[src/rtl/serial_subtractor_ctrl.sv]
// Bit-serial N-bit subtractor: one full-subtractor cell, LSB first, one bit per clock.
// Optional signed-overflow output enabled by defining SERIAL_SUB_OVF_EN.
module serial_subtractor_ctrl #(
  parameter int WIDTH = 8
) (
  input  logic             clk,
  input  logic             rst_n,
  input  logic             start,
  input  logic [WIDTH-1:0] a,
  input  logic [WIDTH-1:0] b,
  input  logic             bin,
  output logic             busy,
  output logic             done,
  output logic [WIDTH-1:0] diff,
  output logic             bout
`ifdef SERIAL_SUB_OVF_EN
  ,
  output logic             ovf
`endif
);

  localparam int CNT_W = $clog2(WIDTH + 1);

  typedef enum logic [1:0] {
    IDLE  = 2'd0,
    SHIFT = 2'd1,
    DONE  = 2'd2
  } state_t;

  state_t           state, state_nxt;
  logic [WIDTH-1:0] a_sr, b_sr;
  logic             br;
  logic [CNT_W-1:0] count;

  logic             d, br_nxt, last, accept;
  logic [WIDTH-1:0] diff_nxt;

  // Full-subtractor cell on the current LSB pair
  assign d      = a_sr[0] ^ b_sr[0] ^ br;
  assign br_nxt = (~a_sr[0] & b_sr[0]) | (~(a_sr[0] ^ b_sr[0]) & br);
  assign last   = (count == CNT_W'(WIDTH - 1));
  assign accept = (state == IDLE) && start;

  // A one-bit result has no upper slice to shift down
  generate
    if (WIDTH == 1) begin : g_w1
      assign diff_nxt = d;
    end else begin : g_wn
      assign diff_nxt = {d, diff[WIDTH-1:1]};
    end
  endgenerate

  // NOTE: sequential state uses non-blocking assignments so every register
  // samples the pre-edge values; blocking here would create ordering races.
  always_ff @(posedge clk or negedge rst_n) begin
    if (!rst_n) state <= IDLE;
    else        state <= state_nxt;
  end

  // NOTE: the default assignment first keeps this block free of inferred latches.
  always_comb begin
    state_nxt = state;
    unique case (state)
      IDLE:    if (start) state_nxt = SHIFT;
      SHIFT:   if (last)  state_nxt = DONE;
      DONE:    state_nxt = IDLE;
      default: state_nxt = IDLE;
    endcase
  end

  assign busy = (state == SHIFT) || (state == DONE);
  assign done = (state == DONE);

  always_ff @(posedge clk or negedge rst_n) begin
    if (!rst_n) begin
      a_sr  <= '0;
      b_sr  <= '0;
      br    <= 1'b0;
      count <= '0;
      diff  <= '0;
      bout  <= 1'b0;
    end else if (accept) begin
      a_sr  <= a;
      b_sr  <= b;
      br    <= bin;
      count <= '0;
      diff  <= '0;
      bout  <= 1'b0;
    end else if (state == SHIFT) begin
      a_sr  <= a_sr >> 1;
      b_sr  <= b_sr >> 1;
      br    <= br_nxt;
      diff  <= diff_nxt;
      count <= count + 1'b1;
      if (last) bout <= br_nxt;
    end
  end

`ifdef SERIAL_SUB_OVF_EN
  // On the last shift the register LSBs hold the original operand MSBs
  always_ff @(posedge clk or negedge rst_n) begin
    if (!rst_n)                        ovf <= 1'b0;
    else if (accept)                   ovf <= 1'b0;
    else if ((state == SHIFT) && last) ovf <= (a_sr[0] ^ b_sr[0]) & (a_sr[0] ^ d);
  end
`endif

endmodule

[config.mk]
export PLATFORM = ihp-sg13g2
export DESIGN_NAME = serial_subtractor_ctrl
export DESIGN_NICKNAME = d
export VERILOG_FILES = /design/src/rtl/serial_subtractor_ctrl.sv
export SDC_FILE = /design/constraint.sdc
export NUM_CORES = 1
export LEC_CHECK = 0
export ABC_AREA = 1
export BUFFER_PORTS_ARGS = -buffer_cell sg13g2_buf_2
export CAP_MARGIN = 30
export CORE_MARGIN = 20
export CORE_UTILIZATION = 33
export DETAILED_ROUTE_END_ITERATION = 16
export PLACE_DENSITY = 0.54
export RECOVER_POWER = 50
export REMOVE_ABC_BUFFERS = 1
export SYNTH_ARGS = -nofsm -noshare
export SYNTH_HDL_FRONTEND = slang
export SYNTH_SLANG_ARGS = --single-unit
[constraint.sdc]
create_clock -name clk -period 1.05 [get_ports clk]
set_input_delay 0.2625 -clock clk [delete_from_list [all_inputs] [get_ports clk]]
set_output_delay 0.2625 -clock clk [all_outputs]
set_load 0.02 [all_outputs]
==> results.md <==
- The total net switching power is ~0.0013 W.
- The number of max-fanout violations in the final report is 0.
- The multi-input logic area is 954 um^2.
- The largest single stage delay on the critical path is approximately 0.22 ns.
- After synthesis the netlist holds a flip-flop and latch count of 32.
- Prior to clock tree synthesis, the placed netlist has a worst setup slack of between 0.1 and 0.15 ns.
- The worst register-to-register path has a setup slack of 0.11 ns.
- The maximum clock rate is ~1000 MHz.
- The share of final-layout standard cells stronger than drive strength 1 is 25.6%.
- After detailed routing, the average wire length per cell comes to about 22 um.
- For this run, the number of Yosys warnings is 1.
- The initial antenna violation count came to 0.
- For this configuration, the core starts out at a cell density of around a third.
- Entering global routing, the biggest net connects 9 pins.
- By startpoint and endpoint, the worst setup path is classified as reg2out.
- Along the worst path, the maximum fanout reaches 2.
- In the routed design, unresolved DRC markers number 0.
- The filler cell count in the final layout is just over 500.
- The number of gates resized after CTS was 0.
- The total number of tap cells is 0.
- Once placement completed, the tool counted placed cells totaling 206.
- Setup repair after global routing left no endpoint under its margin.
- The count of hold buffers inserted by post-cts repair is 0.
- Registers are responsible for around 58% of the overall power.
- The combinational power share is between 20% and 30%.
- The relative slew slack is about nine tenths.
- Sequential elements use approximately 58% of the synthesized area.
- The final critical delay including setup and external delays is slightly below 1 ns.
- The first global-routing pass estimated 7650 um of wire.
- At the worst endpoint, the required time is 0.79 ns.
- The area of the core is 7800 um^2.
- In the layout the commonest cells are nand2_1, buf_2, dfrbpq_1, nand3_1.
- The critical path goes through inv_4 > nor2_1 > nand2b_1 > buf_2.
- From synthesis to final layout, the design area changed by 16.4%.
- The boundary pin count is 31.
- For the final routed database, the setup TNS stands at 0 ns.
- Summed over all layers, the routed wires come to about 4700 um.
- The die is around 130 um tall.
- The global placement routability congestion is between 0.5 and 0.6.
- The peak supply drop is between 7000 and 8000 uV.
- The worst setup path is launched from a flop.
- The max-capacitance violation count is 0.
- The total number of clock tree sinks is 32.
- Input and output buffers added on the ports amount to 30.
- The first detailed-routing pass took 4 iterations.
- Wire segments on Metal3 add up to between 2000 and 2500 um in the final route.
- The synthesized netlist occupies a cell area of about 2700 um^2.
- The wire length the detailed router placed on Metal2 is 2450 um.
- The fraction of post-synthesis cell area in the top cell type by area is 58.3%.
- TritonCTS built the clock tree.
- In the routed layout, each cell is associated on average with a via count of ~5.3.
- The number of failing setup endpoints in the final timing report is 0.
- The repair_antennas step left the layout with diodes totalling 0.
- For the worst-skew pair, the clock arrives at the later sink with an insertion delay of approximately 0.22 ns.
- Synthesis produced a netlist whose cell count is approximately 170.
- The slew at the pin closest to its max-slew limit is ~0.23 ns.
- Of all cell types, the one taking the most synthesized area is dfrbpq_1.
- The arrival time reported for the critical path endpoint is approximately 0.73 ns.
- The die area is between 15,000 and 20,000 um^2.
- The total CTS buffers is 9.
- Together, buffers and inverters on the worst path number 2.
- The die width is 130 um.
- The via count of the first global-routing pass is 1,222.
- The max-slew violation count is 0.
- Counting along the longest clock path gives a buffer depth of 2.
- Post-CTS timing repair inserted 0 buffers for setup.
- The internal power component is between 0.003 and 0.004 W.
- The total global-route track usage is approximately 4.2%.
- For this design, the slowest cell found on the critical path is dfrbpq_1.
- Clock-pin slew was measured on the worst setup and hold paths at about 0.040 ns.
- The final hold violation count is 0.
- The relative contribution of the clock network to total power is around 13%.
- In the detailed route, the total length drawn on Metal4 is approximately 6 um.
- The gate family responsible for the most delay along the worst path is flip-flops.
- The DRC violation total after the first TritonRoute iteration is 23.
- The post-route worst setup slack is approximately 0.059 ns.
- The remaining global-route overflow is 0.
- After routing the design area is roughly 3100 um^2.
- The worst setup path is captured at an output port.
- For this design the static power due to leakage is ~300 nW.
- The final critical-path share of the clock period is a little over nine tenths.
- Detailed placement ended at an HPWL of 3680 um.
- Ranked by total cell area, the synthesized netlist is headed by dfrbpq_1, nand2_1, nand3_1.
- The area taken by flip-flops and latches is around 1600 um^2.
- The placed cell area is roughly 3000 um^2.
- Detailed routing inserted a total of between 1,000 and 1,500 vias.
- The final-stage net count is 237.
- The run finished with clean final reports.
- The power per unit of standard cell area is roughly 1400 nW/um^2.
- The per-instance average area after synthesis is 16.3 um^2.
- The worst min-delay path class is in2reg.
- The switching power as a share of total power is between 20% and 30%.
- Leaving out fill and tap cells, the most frequent cell in the layout is nand2_1.
- The clock arrives with ~0.0048 ns of skew.
- The maximum level of the CTS H-tree is 3.
- The count of cells in the finished layout, fillers not included, comes to roughly 220.
- The count of different cell masters after synthesis is 19.
- The tree is rooted in a buf_4.
- The initialized floorplan defines 23 standard-cell rows.
- Once detail routing completed, the nets flagged for antenna violations numbered 0.
cell type report:
cell class	instances	area share, %
clock buffers	9	4.17
multi-input cells	116	30.5
inverters	13	2.90
flip-flops and latches	32	50.1
repair buffers	45	12.4
cells in the mapped netlist:
cell type	instances
a21oi_1	2
buf_16	1
buf_2	3
dfrbpq_1	32
inv_1	9
inv_2	2
inv_4	1
inv_8	1
nand2_1	60
nand2_2	9
nand2b_1	4
nand3_1	17
nor2_1	8
nor2_2	1
nor2b_1	1
nor3_1	1
o21ai_1	11
xnor2_1	1
xor2_1	1
registers in the layout, summed over array words and instances, names as in the netlist:
register / cells
b_sr: 8
bout: 1
a_sr: 8
br: 1
count: 4
state: 2
diff: 8
metrics by stage:
step           utilization, %  hold WS [ns]  power (W)
2_1_floorplan               -         0.276    0.00347
3_3_place_gp             38.6         0.281    0.00398
3_5_place_dp             38.6         0.279    0.00399
4_1_cts                  40.3         0.196    0.00458
5_1_grt                  40.1         0.189    0.00480
6_report                 40.1         0.204    0.00452
worst min-delay path, cell delays in order:
cell     delay [ns]
buf_2          0.06
nand2_1        0.03
o21ai_1        0.04
power by group through the flow:
stage                     Sequential (W)  Clock (W)  Combinational [W]
after floorplan                  0.00268          0           0.000791
after global placement           0.00265          0            0.00133
after detailed placement         0.00265          0            0.00134
after CTS                        0.00263   0.000597            0.00135
after global routing             0.00267   0.000639            0.00149
final                            0.00262   0.000584            0.00131
final timing paths:
path                               start      end  depth (start not counted)
worst max-delay path            state[1]     busy                          4
worst min-delay path                b[7]  b_sr[7]                          3
min in group asynchronous          rst_n  diff[2]                          1
max in group asynchronous          rst_n  a_sr[0]                          2
worst min register to register      bout     bout                          2
worst max register to register  state[1]  diff[4]                          5
routing by layer:
metal | track usage (%) | part of all wire, %
Metal3 | 7.07 | 47
Metal2 | 9.95 | 53
Metal5 | 0 | 0
Metal4 | 0 | 0.13
cell families (layout without fill, tap and decap cells):
logic type                Yosys count  count (layout)  share of synthesized area (%)
and+or+nand+nor                   101             101                           30.1
buffers and inverters              17              67                           6.14
AOI/OAI and AO/OA                  13              13                           4.38
DFF                                32              32                           58.3
xor gates and xnor gates            2               2                           1.08
(Power assumes the default switching activity.)
